$ cat config.mk
export PLATFORM = ihp-sg13g2
export DESIGN_NAME = div_iter
export DESIGN_NICKNAME = d
export VERILOG_FILES = /design/src/rtl/div_iter_pkg.sv /design/src/rtl/div_iter_step.sv /design/src/rtl/div_iter.sv
export SDC_FILE = /design/constraint.sdc
export NUM_CORES = 1
export LEC_CHECK = 0
export ABC_AREA = 1
export ABC_CLOCK_PERIOD_IN_PS = 4900
export BUFFER_PORTS_ARGS = -buffer_cell sg13g2_buf_1
export CAP_MARGIN = 30
export CORE_MARGIN = 20
export CORE_UTILIZATION = 42
export CTS_CLUSTER_DIAMETER = 80
export DETAILED_ROUTE_END_ITERATION = 16
export GPL_TIMING_DRIVEN = 0
export PLACE_DENSITY_LB_ADDON = 0.25
export SETUP_SLACK_MARGIN = 0.15
export SLEW_MARGIN = 0
export SYNTH_ARGS = -nofsm -noshare
export SYNTH_HDL_FRONTEND = slang
export SYNTH_SLANG_ARGS = --single-unit
$ cat constraint.sdc
create_clock -name clk_i -period 4.9 [get_ports clk_i]
set_input_delay 0.49 -clock clk_i [delete_from_list [all_inputs] [get_ports clk_i]]
set_output_delay 0.49 -clock clk_i [all_outputs]
set_load 0.01 [all_outputs]
$ cat src/rtl/div_iter_pkg.sv
// Purpose: state encodings shared by the iterative divider and the pipelined multiplier FSMs.
// Latency: n/a (types and helpers only).
// Backpressure: n/a.
package div_iter_pkg;

  // 2'b11 is never entered deliberately; both FSMs treat it as a fault and recover to IDLE
  typedef enum logic [1:0] {
    IDLE   = 2'b00,
    CALC   = 2'b01,
    FINISH = 2'b10,
    UNUSED = 2'b11
  } state_t;

  // Iteration counter width: enough to hold XLEN with one bit of headroom
  function automatic int cnt_width(input int xlen);
    return $clog2(xlen) + 1;
  endfunction

endpackage

$ cat src/rtl/div_iter_step.sv
// Purpose: one radix-2 restoring division step (shift in dividend bit, compare, subtract).
// Latency: combinational.
// Backpressure: none; evaluated every cycle, consumed only while the divider is calculating.
module div_step #(
  parameter int XLEN = 32
) (
  input  logic [XLEN-1:0] rem_i,
  input  logic            dvd_msb_i,
  input  logic [XLEN-1:0] dvs_i,
  output logic [XLEN-1:0] rem_o,
  output logic            q_bit_o
);

  // Partial remainder is XLEN+1 bits so the shifted value never loses its carry
  logic [XLEN:0] w_shift;
  logic [XLEN:0] w_diff;

  assign w_shift = {rem_i, dvd_msb_i};
  assign w_diff  = w_shift - {1'b0, dvs_i};

  // rem_i < dvs_i always holds, so w_shift - dvs_i lies in [-dvs_i, dvs_i-1] and the
  // top bit of the XLEN+1 bit difference is a clean borrow: clear means shift >= divisor
  assign q_bit_o = ~w_diff[XLEN];
  assign rem_o   = q_bit_o ? w_diff[XLEN-1:0] : w_shift[XLEN-1:0];

endmodule

$ cat src/rtl/div_iter.sv
// Purpose: iterative radix-2 restoring divider, quotient and remainder of a_i / b_i; signed mode via DIV_SIGNED_EN.
// Latency: ready_o pulses XLEN edges after acceptance (one edge for divide-by-zero); one op per XLEN+2 cycles.
// Backpressure: none; req_i is only sampled in IDLE and is dropped (not queued) while busy; flush_i aborts CALC.
module div_iter
  import div_iter_pkg::*;
#(
  parameter int XLEN = 32
) (
  input  logic            clk_i,
  input  logic            rst_i,
  input  logic            req_i,
  input  logic            flush_i,
  input  logic [XLEN-1:0] a_i,
  input  logic [XLEN-1:0] b_i,
  output logic            ready_o,
  output logic [XLEN-1:0] quotient_o,
  output logic [XLEN-1:0] remainder_o
);

  localparam int CW = cnt_width(XLEN);
  localparam logic [CW-1:0] LAST_STEP = CW'(XLEN - 1);

  state_t          r_state;
  logic [CW-1:0]   r_cnt;
  logic [XLEN-1:0] r_rem;
  logic [XLEN-1:0] r_dvd;   // dividend shifts out at the top, quotient bits shift in at the bottom
  logic [XLEN-1:0] r_dvs;
  logic            r_ready;
  logic [XLEN-1:0] r_quot;
  logic [XLEN-1:0] r_rmd;

  logic [XLEN-1:0] w_a_mag;
  logic [XLEN-1:0] w_b_mag;
  logic [XLEN-1:0] w_rem_next;
  logic            w_q_bit;
  logic [XLEN-1:0] w_q_raw;
  logic [XLEN-1:0] w_r_raw;
  logic [XLEN-1:0] w_q_fix;
  logic [XLEN-1:0] w_r_fix;
  logic            w_accept;

  assign w_accept = (r_state == IDLE) && req_i && !flush_i;

  div_step #(.XLEN(XLEN)) u_step (
    .rem_i     (r_rem),
    .dvd_msb_i (r_dvd[XLEN-1]),
    .dvs_i     (r_dvs),
    .rem_o     (w_rem_next),
    .q_bit_o   (w_q_bit)
  );

  // Result of the final step, before any sign correction
  assign w_q_raw = {r_dvd[XLEN-2:0], w_q_bit};
  assign w_r_raw = w_rem_next;

`ifdef DIV_SIGNED_EN
  logic r_neg_q;
  logic r_neg_r;

  // Magnitudes feed the unsigned core; |MIN| is representable as an unsigned XLEN value
  assign w_a_mag = a_i[XLEN-1] ? -a_i : a_i;
  assign w_b_mag = b_i[XLEN-1] ? -b_i : b_i;

  // Quotient truncates toward zero, remainder follows the dividend's sign
  assign w_q_fix = r_neg_q ? -w_q_raw : w_q_raw;
  assign w_r_fix = r_neg_r ? -w_r_raw : w_r_raw;

  // Capture the result signs alongside the operands on the accepting edge
  always_ff @(posedge clk_i or posedge rst_i) begin
    if (rst_i) begin
      r_neg_q <= 1'b0;
      r_neg_r <= 1'b0;
    end else if (w_accept) begin
      r_neg_q <= a_i[XLEN-1] ^ b_i[XLEN-1];
      r_neg_r <= a_i[XLEN-1];
    end
  end
`else
  assign w_a_mag = a_i;
  assign w_b_mag = b_i;
  assign w_q_fix = w_q_raw;
  assign w_r_fix = w_r_raw;
`endif

  // Control FSM, iteration datapath and registered results
  always_ff @(posedge clk_i or posedge rst_i) begin
    if (rst_i) begin
      r_state <= IDLE;
      r_cnt   <= '0;
      r_rem   <= '0;
      r_dvd   <= '0;
      r_dvs   <= '0;
      r_ready <= 1'b0;
      r_quot  <= '0;
      r_rmd   <= '0;
    end else begin
      case (r_state)
        IDLE: begin
          r_ready <= 1'b0;
          if (w_accept) begin
            r_cnt <= '0;
            r_rem <= '0;
            r_dvd <= w_a_mag;
            r_dvs <= w_b_mag;
            if (b_i == '0) begin
              // Divide-by-zero skips the iterations; the bit pattern is the same signed or unsigned
              r_quot  <= '1;
              r_rmd   <= a_i;
              r_ready <= 1'b1;
              r_state <= FINISH;
            end else begin
              r_state <= CALC;
            end
          end
        end
        CALC: begin
          if (flush_i) begin
            r_state <= IDLE;
          end else begin
            r_rem <= w_rem_next;
            r_dvd <= w_q_raw;
            r_cnt <= r_cnt + CW'(1);
            if (r_cnt == LAST_STEP) begin
              r_quot  <= w_q_fix;
              r_rmd   <= w_r_fix;
              r_ready <= 1'b1;
              r_state <= FINISH;
            end
          end
        end
        FINISH: begin
          r_ready <= 1'b0;
          r_state <= IDLE;
        end
        default: begin
          r_ready <= 1'b0;
          r_state <= IDLE;
        end
      endcase
    end
  end

  assign ready_o     = r_ready;
  assign quotient_o  = r_quot;
  assign remainder_o = r_rmd;

endmodule

==> results by stage, run 1 <==
Setup path:
- The worst setup path is of the reg2reg kind.
- Among cell families on the critical path, the largest total delay comes from simple AND/OR/NAND/NOR gates.
- The required time at the worst-slack endpoint is 5.15 ns.
- For this design, the slowest cell found on the critical path is sg13g2_o21ai_1.
- The combined buffer and inverter count along the critical path is 3.
- Along the worst path, the maximum fanout reaches 8.
- The kind of end point of the critical path is a flip-flop.
- The worst setup path is launched from a flip-flop.
- In this design, the stage delay of the slowest critical-path cell is 0.23 ns.
- The cell that appears most often on the critical path is sg13g2_nand2_2.
- The worst endpoint data arrival time is 3.75 ns.

CTS:
- TritonCTS built the clock tree.
- The count of buffers added by post-CTS timing repair for setup is 0.
- In this run the number of H-tree levels came out at 5.
- The TritonCTS buffer count is between 40 and 50.
- The number of hold buffers added after cts is 0.
- The number of buffers on the longest clock path is 3.
- The clock latency on the worst-skew pair is 0.38 ns.
- The root buffer cell is sg13g2_buf_8.
- The tree built by TritonCTS fans out to 169 sinks.
- The clock input transition at the sequential cells of the worst setup and hold paths is roughly 0.030 ns.
- The number of cells upsized or downsized after cts is 0.

STA:
- The final setup violation count is 0.
- The final max-slew violation count is 0.
- The final count of hold timing violations is 0.
- The highest attainable clock frequency is 286 MHz.
- The share of the cycle needed by the critical path after routing is 71.3%.
- In this run the tightest slew margin relative to its limit is about nine tenths.
- Setup repair after global routing left no endpoint under its margin.
- On the final layout, the worst clock skew is around 0.0084 ns.
- Setup total negative slack on the finished layout was measured at 0 ns.
- The max-fanout violation count came to 1.
- The worst-margin pin slew is 0.292 ns.
- For the finished layout, the period the worst path requires is 3.49 ns.

Global route:
- The overall fraction of global-route tracks in use is 8.89%.
- The leftover overflow at the end of global routing is 0.
- The number of antenna violations at the first check in global routing is 0.
- The wire length of the first global-routing pass is between 50000 and 60000 um.
- The via count of the first global-routing pass was 8745.
- The largest net degree at the start of global routing is 17.

Detailed routing:
- The average via count per standard cell is 5.75.
- The detailed router put a total of 19700 um of wire on Metal2.
- The detailed router finished its first iteration with 458 violations.
- The Metal3 routed wirelength is 17400 um.
- After detailed routing, the average wire length per cell comes to between 20 and 30 um.
- The number of antenna-violating nets in the routed design is 0.
- The detailed-router iteration count before antenna repair is 5.
- The Metal4 routed wirelength is 1260 um.
- For this run, design rule violations remaining after detail routing come to 0.
- The routed design has 38300 um of wire.
- The total via count in the routed design is 8530.

Yosys:
- The most used flip-flop cell after synthesis is sg13g2_dfrbpq_1.
- By count the netlist is led by sg13g2_nand2_1, sg13g2_nor2_1, sg13g2_dfrbpq_1, sg13g2_inv_1, sg13g2_a21oi_1.
- The mean instance size in the synthesized netlist is approximately 14 um2.
- Sequential elements use 49.6% of the synthesized area.
- The post-synthesis instance area is between 15000 and 20000 um2.
- In the post-synthesis netlist, the biggest area contributors are sg13g2_dfrbpq_1, sg13g2_nand2_1, sg13g2_nor2_1.
- The most common cell in the synthesized netlist is sg13g2_nand2_1.
- The number of distinct library cells after synthesis is 27.
- Synthesis handed over a netlist of 1211 instances.
- The number of nets in the synthesized netlist is 1279.
- The synthesized design spends more area on one cell type than any other, namely sg13g2_dfrbpq_1.
- The top-area cell type share of the netlist area is between 40% and 50%.
- In this run, synthesis produced a sequential element count of 169.
- For this run, the number of Yosys warnings is 1.

Die:
- The die covers 57200 um2.
- The flow inserted 0 tap cells.
- The initialized floorplan defines 52 standard-cell rows.
- The core region is 39100 um2.
- For this configuration, the core starts out at a cell density of 42.7%.
- 133 I/O pins were placed.
- The floorplan step set the die width to 239 um.
- The overall die height is ~240 um.

Final layout:
- The fill cell total of the finished layout is 2370.
- 0 antenna diodes ended up in the layout.
- The combined flip-flop and latch cell area is 8280 um2.
- The fraction of the core area covered by cells at the end of the flow is between 50% and 60%.
- The final-stage net count is about 1.5k.
- The multi-input combinational cells in the finished layout cover a total of about 7000 um2.
- The area added between synthesis and finish is 18.7%.
- The fraction of final layout cells with drive strength greater than 1 is 7.21%.

Run:
- The number of maximum-capacitance constraint violations is 0.

Status:
- The checks that failed: fanout limit.
- The run finished, with violations left.

Power and ir drop:
- The leakage power of the design is 1290 nW.
- VDD sags by at most 10400 uV.
- The power density normalized to cell area is slightly below 300 nW/um2.

Placement:
- The HPWL after detailed placement is around 31000 um.
- At the end of routability-driven placement, the weighted congestion stood at between 0.5 and 0.6.
- The count of buffers from port buffering is around 130.

Worst hold path:
- The type of the most critical hold path is reg2reg.
-- area by class of cell --
type,instances,share of cell area (%)
Timing Repair Buffer,215,7.88
Sequential cell,169,41.8
Inverter,166,4.65
Buffer,56,2.55
Clock buffer,49,7.60
Multi-Input combinational cell,820,35.2
Clock inverter,9,0.248
-- worst paths after layout --
| check | start | end | slack (ns) | cells past startpoint |
|---|---|---|---|---|
| hold / removal | remainder_o[18] | remainder_o[18] | 0.28 | 2 |
| max in group asynchronous | rst_i | remainder_o[15] | 3.56 | 6 |
| hold reg to reg | remainder_o[18] | remainder_o[18] | 0.28 | 2 |
| setup reg to reg | r_rem[0] | remainder_o[4] | 1.41 | 42 |
| min in group asynchronous | rst_i | r_rem[6] | 0.73 | 4 |
| setup / recovery | r_rem[0] | remainder_o[4] | 1.41 | 42 |
-- worst register-to-register path: cells and delay by family (launching register included) --
kind	cells	stage delay, ns
flip-flops	1	0.22
AND/OR/NAND/NOR	37	2.49
AO/OA/AOI/OAI	2	0.28
buffers and inverters	3	0.38
-- metrics by stage --
step | setup slack, ns | total power [mW] | hold slack [ns] | cells | instance area, um2
2_1_floorplan | 1.33 | 3.84 | 0.272 | 1211 | 16700
3_3_place_gp | 0.102 | 4.30 | 0.275 | 1343 | 17600
3_5_place_dp | 1.49 | 4.38 | 0.278 | 1426 | 18200
4_1_cts | 1.46 | 5.82 | 0.286 | 1484 | 19800
5_1_grt | 1.04 | 6.13 | 0.277 | 1484 | 19800
6_report | 1.41 | 5.80 | 0.284 | 1484 | 19800
-- cells in the final DEF, fill, tap and decap left out, types with 16 or more instances in the layout --
cell / instances
sg13g2_buf_1: 259
sg13g2_nand2_1: 249
sg13g2_nor2_1: 171
sg13g2_inv_1: 170
sg13g2_dfrbpq_1: 169
sg13g2_a21oi_1: 119
sg13g2_o21ai_1: 108
sg13g2_nand3_1: 52
sg13g2_buf_8: 36
sg13g2_nand2_2: 29
sg13g2_xnor2_1: 26
sg13g2_nor2b_1: 19
sg13g2_buf_16: 16
-- kinds of logic after synthesis --
| logic type | count (synthesis) | synth area share (%) |
|---|---|---|
| and+or+nand+nor | 550 | 25.9 |
| AOI/OAI and AO/OA | 238 | 13.1 |
| buffers and inverters | 222 | 8.54 |
| DFF | 169 | 49.6 |
| xor gates and xnor gates | 32 | 2.79 |
-- flip-flops by register name (all words and copies together), names as in the netlist --
signal / flops
r_rem: 32
r_cnt: 6
quotient_o: 32
r_dvd: 32
r_dvs: 32
r_state: 2
ready_o: 1
remainder_o: 32
-- routing by layer --
layer,track usage [%],part of all wire [%],vias to the layer above
Metal5,0,0,-
Metal3,14.4,45,162
Metal4,0.181,3.3,0
Metal1,-,-,4497
Metal2,21.8,51,3871
-- power by group --
part	switching, mW	internal, mW
logic	0.980	0.601
clock network	0.466	0.974
registers	0.212	2.56
total	1.66	4.14
Note: power is estimated with default switching activity, not from simulation.
==> run 2: changes to the inputs <==
ABC_CLOCK_PERIOD_IN_PS = 3000   (was 4900)
clock period = 3 ns   (was 4.9 ns; I/O delays follow)
==> run 2 against run 1 <==
Against the previous run: the run ends with fanout limit, setup timing unresolved; sequential power grew 64%; combinational power up 130%; highest routed layer is now Metal5; routed wire length rose by 7.0%; register-to-register slack worse by 1.9 ns; clock power rose by 63%; critical path type unchanged; die area unchanged; clock skew shrank 0.00073 ns; sequential cell count is the same; critical endpoint is now remainder_o[8].
==> results by stage, run 2 (synthesized netlist as in run 1, its figures left out) <==
Die:
- The overall die height is 239 um.
- The tap cell instance count is 0.
- The horizontal extent of the die is 239 um.
- The core area is between 30000 and 40000 um2.
- The die outline area is 57200 um2.
- The I/O pin count is around 130.
- The number of placement rows is 52.
- For this configuration, the core starts out at a cell density of a little over two fifths.

Setup path:
- The number of cells on the worst reg-to-reg path is between 40 and 50.
- The largest single stage delay on the critical path is 0.20 ns.
- For the worst setup path, the data required time is between 3 and 4 ns.
- The worst endpoint data arrival time is between 3 and 4 ns.
- The critical path is of the reg2reg type.
- The top fanout value on the critical path is 2.
- The slowest stage of the critical path is the sg13g2_dfrbpq_2 cell.
- The kind of end point of the critical path is a flip-flop.
- The sort of element at the start of the critical path is a flip-flop.
- The most used cell along the critical path is sg13g2_buf_1.

Final layout:
- After the flow finishes, the layout carries non-filler instances totaling 1597.
- The area added between synthesis and finish is 29.1%.
- The library cell used most frequently in the layout, excluding fill and tap cells, is sg13g2_buf_1.
- The final-stage net count is 1658.
- The finished cells cover between 20000 and 25000 um2.
- In the layout the commonest cells are sg13g2_buf_1, sg13g2_nand2_1, sg13g2_inv_1.
- Of the cells placed in the final design, the portion with a size suffix greater than 1 is around 16%.
- The number of antenna diodes in the final layout is 0.
- Fill cells in the final layout number 2244.
- The fraction of the core area covered by cells at the end of the flow is between 50 and 60%.

Placement:
- The cell count after placement is 1426.
- The count of buffers from port buffering is approximately 130.
- After detailed placement, the total cell area comes to ~18000 um2.
- At the end of routability-driven placement, the weighted congestion stood at 0.512.
- The half-perimeter wire length after detailed placement is 30900 um.

CTS:
- CTS built an H-tree with a depth of 5.
- TritonCTS built the clock tree.
- The TritonCTS buffer count is 49.
- The number of clock sinks seen by CTS is 169.
- The number of hold buffers added after cts is 0.
- The clock latency on the worst-skew pair is ~0.38 ns.
- The number of buffers on the longest clock path is 3.
- Clock-pin slew was measured on the worst setup and hold paths at 0.03 ns.
- CTS placed an instance of sg13g2_buf_8 at the clock tree root.

Run:
- Max-cap violations in this run came to 0.

Detailed routing:
- The detailed-route wire length is between 40000 and 50000 um.
- For this block, wires on Metal2 add up to 21300 um.
- In the routed design, unresolved DRC markers number 0.
- In this run the remaining antenna-violating nets after routing total 0.
- The Metal4 routed wirelength is 1860 um.
- The DRC violation total after the first TritonRoute iteration is roughly 460.
- In the routed layout, each cell is associated on average with a via count of 5.76.
- The total via count in the routed design is 9192.
- After detailed routing, the Metal3 layer carries 17900 um of wire.
- The detailed-router iteration count before antenna repair is 4.
- The average wire length per cell after detail routing is 25.7 um.

Worst hold path:
- The worst hold path cell count is 3.
- The type of the most critical hold path is in2reg.

Power and ir drop:
- The leakage power of the design is 1220 nW.
- The combinational power share is 34.5%.
- Summed over all nets, the switching power comes to 3.06 mW.
- The share of power burned in registers is 43.2%.
- The internal power consumption is 7.47 mW.
- Across the VDD grid, the largest voltage drop is 14700 uV.
- For this design the ratio of total power to cell area is 489 nW/um2.
- Of the total power, the share spent switching nets is approximately 29%.
- The clock network accounts for 22.3% of the total power.
- Summing internal, switching and leakage power gives 10.5 mW.

STA:
- The final count of hold timing violations is 0.
- The highest attainable clock frequency is 284 MHz.
- The worst setup skew after layout is 0.00765 ns.
- The clock period minus worst slack is 3.53 ns.
- The setup slack of the critical path after layout is -0.526 ns.
- Dividing the final minimum period by the clock period gives 118%.
- Setup repair after global routing could not meet its margin everywhere.
- The worst-margin pin slew is roughly 0.29 ns.
- The final max-slew violation count came to 0.
- Measured against its own limit, the worst slew margin works out to 88.6%.
- The max-fanout violation count is 1.
- The post-route worst hold slack is 0.115 ns.
- The final setup violation count is 66.

Global route:
- Global routing consumed, over all layers together, 9.28% of the routing resources.
- For this run the aggregate overflow at the end of global routing stands at 0.
- The wire length of the first global-routing pass is 61500 um.
- Entering global routing, the biggest net connects 17 pins.
- The via count of the first global-routing pass came to ~9k.
- The number of antenna violations at the first check in global routing came to 0.

Status:
- The final reports fail on fanout limit, setup timing.
- The run finished, with violations left.
[run 2: layout make-up]
| cell class | instances | area (um2) | share of cell area [%] |
|---|---|---|---|
| clock inverter | 9 | 49.0 | 0.228 |
| sequential | 169 | 8290 | 38.5 |
| buffer | 56 | 588 | 2.73 |
| clock buffer | 49 | 1500 | 6.99 |
| multi-input combinational | 820 | 7380 | 34.3 |
| timing repair buffer | 328 | 2800 | 13.0 |
| inverter | 166 | 929 | 4.31 |
[run 2: power groups by stage]
stage	Sequential, mW	Combinational, mW	Clock (mW)
2_1_floorplan	4.56	1.69	0
3_3_place_gp	4.56	2.44	0
3_5_place_dp	4.56	2.57	0
4_1_cts	4.55	3.22	2.36
5_1_grt	4.63	4.00	2.46
6_report	4.55	3.63	2.35
[run 2: per-stage QoR]
| step | worst slack [ns] | setup TNS, ns |
|---|---|---|
| CTS | -0.0562 | -0.689 |
| global placement | -0.151 | -3.43 |
| detailed placement | -0.382 | -18.32 |
| global route | -0.732 | -33.82 |
| floorplan | 0.344 | 0 |
| finish | -0.526 | -16.54 |
[run 2: path summary, 6_finish.rpt]
check	start	end	slack, ns
worst min register to register	remainder_o[28]	remainder_o[28]	0.29
worst max-delay path	r_rem[0]	remainder_o[8]	-0.53
worst max register to register	r_rem[0]	remainder_o[8]	-0.53
min in group asynchronous	rst_i	r_rem[20]	0.44
worst min-delay path	b_i[20]	r_dvs[20]	0.11
max in group asynchronous	rst_i	r_cnt[3]	1.94
[run 2: worst max-delay path: cells and delay by family, from the launching register on]
family	cells	cell delay, ns
AO/OA/AOI/OAI	2	0.09
buffers and inverters	31	2.14
flip-flops	1	0.20
AND/OR/NAND/NOR	13	0.95
[run 2: timing repair]
item                                    in CTS  in global routing
gates cloned                                 0                  0
setup buffers                               78                 35
endpoints found under the setup margin      66                 66
resized for setup                          102                 73
pin swaps                                   19                 22
[run 2: layer usage]
metal,track usage [%],share of wire [%]
Metal5,0,0.041
Metal4,0.196,4.5
Metal2,23.4,52
Metal3,14.5,44
==> run 3: changes to the inputs <==
ABC_AREA = 0   (was 1)
SLEW_MARGIN = 20   (was 0)
==> run 3 against run 2 <==
Against the previous run: the flow finishes with violations (fanout limit); clock power hardly changed; global-route usage is 0.58 points higher; cell count is 11% lower; via count is 1.6% lower; hold slack worse by 0.012 ns; synthesized cell count is 6.6% lower; power is 9.1% lower; cell area is 4.3% lower; combinational power is 27% lower.
==> results by stage, run 3 <==
Status:
- The flow ran to the end, but the final reports show violations.
- The final reports fail on fanout limit.

Placement:
- The pre-CTS setup slack is ~0.25 ns.
- The cell count after placement is around 1.4k.
- At the end of routability-driven placement, the weighted congestion stood at 0.531.
- The half-perimeter wire length after detailed placement is 35300 um.
- During placement, the flow inserted port buffers numbering around 130.

Final layout:
- Leaving out fill and tap cells, the most frequent cell in the layout is sg13g2_buf_1.
- The fraction of final layout cells with drive strength greater than 1 is 5.08%.
- In the layout the commonest cells are sg13g2_buf_1, sg13g2_o21ai_1, sg13g2_dfrbpq_1.
- The diode insertion count for antenna repair is 0.
- The final non-filler cell total is 1417.
- From synthesis to final layout, the design area changed by 18.5%.
- The fill cell total of the finished layout is approximately 2.4k.
- At the end of the flow, the number of nets in the layout was 1478.

Power and ir drop:
- In this run the static leakage power is 1360 nW.
- After layout, the design draws a total of ~9.6 mW.
- For this design the ratio of total power to cell area is between 400 and 500 nW/um2.
- The highest ir drop seen on vdd is 9370 uV.

STA:
- Timing would allow up to about 370 MHz.
- The worst setup skew after layout is 0.00863 ns.
- Setup repair after global routing could not meet its margin everywhere.
- The post-route worst hold slack is just over 0.1 ns.
- The final setup violation count is 0.
- The worst pin sits at a relative slew slack of 79.1%.
- The max-fanout violation count came to 1.
- The final count of hold timing violations was 0.
- The share of the cycle needed by the critical path after routing is 89.5%.
- At the pin with the least slew margin, the transition time is 0.523 ns.
- The clock period minus worst slack is 2.69 ns.
- The final max-slew violation count is 0.
- Once routing completed, OpenROAD measured the worst setup slack at 0.314 ns.
- After routing, the total negative slack on setup checks comes to 0 ns.

Worst hold path:
- Along the worst hold path, the cell count comes to 3.
- The startpoint of the lowest-slack hold path is b_i[25].
- The type of the most critical hold path is in2reg.

Yosys:
- The number of flip-flops and latches in the synthesized netlist is 169.
- Synthesis produced between 1k and 1.5k cells.
- The most repeated cell in the gate-level netlist after synthesis is sg13g2_o21ai_1.
- Of all cell types, the one taking the most synthesized area is sg13g2_dfrbpq_1.
- Summed over its instances, the top area cell type makes up between 40% and 50% of the synthesized netlist area.
- The warning count from the yosys run is 1.
- Counting instances in the post-synthesis netlist gives the leading cell types as sg13g2_o21ai_1, sg13g2_dfrbpq_1, sg13g2_a21oi_1, sg13g2_buf_1, sg13g2_nand2_1.
- After synthesis the cells add up to 17400 um2.
- The synthesized netlist net count is 1199.
- The most used flip-flop cell after synthesis is sg13g2_dfrbpq_1.
- The share of synthesized area occupied by flip-flops and latches is 47.6%.
- The number of distinct library cells after synthesis is 33.
- Averaged over all synthesized cells, the footprint is 15.4 um2.
- Sorting the synthesized cells by area gives the leading types as sg13g2_dfrbpq_1, sg13g2_o21ai_1, sg13g2_a21oi_1.

CTS:
- Buffers inserted during clock tree synthesis total between 40 and 50.
- The tree is rooted in a sg13g2_buf_8.
- The clock latency on the worst-skew pair is 0.37 ns.
- The number of hold buffers added after cts is 0.
- Counting along the longest clock path gives a buffer depth of 3.
- The clock input transition at the sequential cells of the worst setup and hold paths is ~0.03 ns.
- The maximum level of the CTS H-tree is 5.
- TritonCTS built the clock tree.
- The number of clock sinks seen by CTS is 169.

Setup path:
- The kind of end point of the critical path is a flip-flop.
- On the worst path, the slowest cell contributes a delay of 0.22 ns.
- The critical path goes through nor2b_2 -> a221oi_1 -> o21ai_1 -> a21oi_1 -> o21ai_1 -> buf_4 -> a21oi_2 -> a221oi_1 -> buf_2 -> a21o_2 -> buf_8 -> buf_2 -> buf_2 -> nand4_1 -> xnor2_1 -> a21oi_1 -> a21o_1.
- Along the worst path, the maximum fanout reaches 8.
- The required time at the worst-slack endpoint is ~3.3 ns.
- The kind of cell with the highest combined delay on the critical path is compound AO/OA/AOI/OAI gates.
- For the worst flop-to-flop path, the logic depth is 17.
- The launching element of the worst setup path is r_dvs[0].
- The critical path crosses 17 cells after its start point.
- In this run the critical register-to-register path is launched from r_dvs[0].
- The type of the setup path with the least slack is reg2reg.
- The slowest cell on the critical path is sg13g2_dfrbpq_1.
- The worst setup path is launched from a flip-flop.
- The combined buffer and inverter count along the critical path is 5.
- For the worst setup path, the data arrival time is 2.95 ns.
- The most numerous cell type found on the critical path is sg13g2_buf_2.

Detailed routing:
- The average via count per standard cell is approximately 6.4.
- The DRC violation total after the first TritonRoute iteration is 449.
- The total DRC errors in the routed layout is 0.
- The number of antenna-violating nets in the routed design is 0.
- The total via count in the routed design is 9048.
- The detailed-router iteration count before antenna repair is 4.
- After detailed routing, the average wire length per cell comes to 31.1 um.
- The detailed-route wire length is 44000 um.

Global route:
- The leftover overflow at the end of global routing is 0.
- Entering global routing, the biggest net connects 17 pins.
- Global routing used around 10% of the available tracks.
- The first global-routing pass estimated between 60000 and 70000 um of wire.
- The number of antenna violations at the first check in global routing was 0.
- The via count of the first global-routing pass is between 9k and 10k.

Die:
- In this run the core area contains 53 standard-cell rows.
- The die is 243 um tall.
- The floorplan step set the die width to 243 um.
- The tap cell instance count is 0.
- The initial cell density of the core is 42.7%.
- 133 I/O pins were placed.
- The core region is about 41000 um2.
- The die outline area is 59200 um2.

Run:
- Max-cap violations in this run came to 0.
==> run 3: path summary, 6_finish.rpt <==
path,slack (ns),to
setup / recovery,0.31,remainder_o[6]
hold / removal,0.10,r_dvs[25]
setup reg to reg,0.31,remainder_o[6]
hold reg to reg,0.29,remainder_o[28]
max in group asynchronous,1.86,r_dvs[12]
min in group asynchronous,0.55,remainder_o[19]
==> run 3: per-layer routing <==
metal / vias to the layer above / global-route usage (%) / wire, um
Metal5: - / 0 / 0
Metal4: 0 / 0.343 / 1340
Metal3: 233 / 16.2 / 20200
Metal2: 4230 / 23.7 / 22500
Metal1: 4585 / - / -
==> run 3: timing repair <==
item / in CTS / in global routing
setup buffers: 0 / 8
resized for setup: 0 / 4
endpoints found under the setup margin: 0 / 25
==> run 3: cell type report <==
| type | count | area, um2 | share of cell area [%] |
|---|---|---|---|
| Clock inverter | 9 | 49.0 | 0.238 |
| Inverter | 71 | 388 | 1.89 |
| Timing Repair Buffer | 228 | 1660 | 8.07 |
| Clock buffer | 49 | 1500 | 7.30 |
| Buffer | 95 | 777 | 3.77 |
| Multi-Input combinational cell | 796 | 7940 | 38.5 |
| Sequential cell | 169 | 8280 | 40.2 |
==> run 3: tightest hold or removal path, cell delays in order <==
cell and delay, ns:
sg13g2_buf_1 0.07, sg13g2_nand2_1 0.04, sg13g2_o21ai_1 0.04
==> run 3: report_power, final <==
part | switching (mW) | total (mW) | internal (mW)
combinational | 1.59 | 2.66 | 1.08
sequential | 0.355 | 4.56 | 4.20
clock | 0.760 | 2.35 | 1.59
==> run 3: cells by family after synthesis <==
group                  count (synthesis)  share of synthesized area, %
flip-flops                           169                          47.6
XOR/XNOR                              59                          4.93
buffers and inverters                166                          6.69
multiplexers                          28                          2.92
AO/OA/AOI/OAI                        342                          19.0
AND/OR/NAND/NOR                      367                          18.8
==> run 3: stage by stage <==
step | utilization, % | area [um2]
after CTS | 50.5 | 20500
after global routing | 50.6 | 20600
after detailed placement | 46.6 | 19000
after global placement | 45.1 | 18300
final | 50.6 | 20600
after floorplan | - | 17400
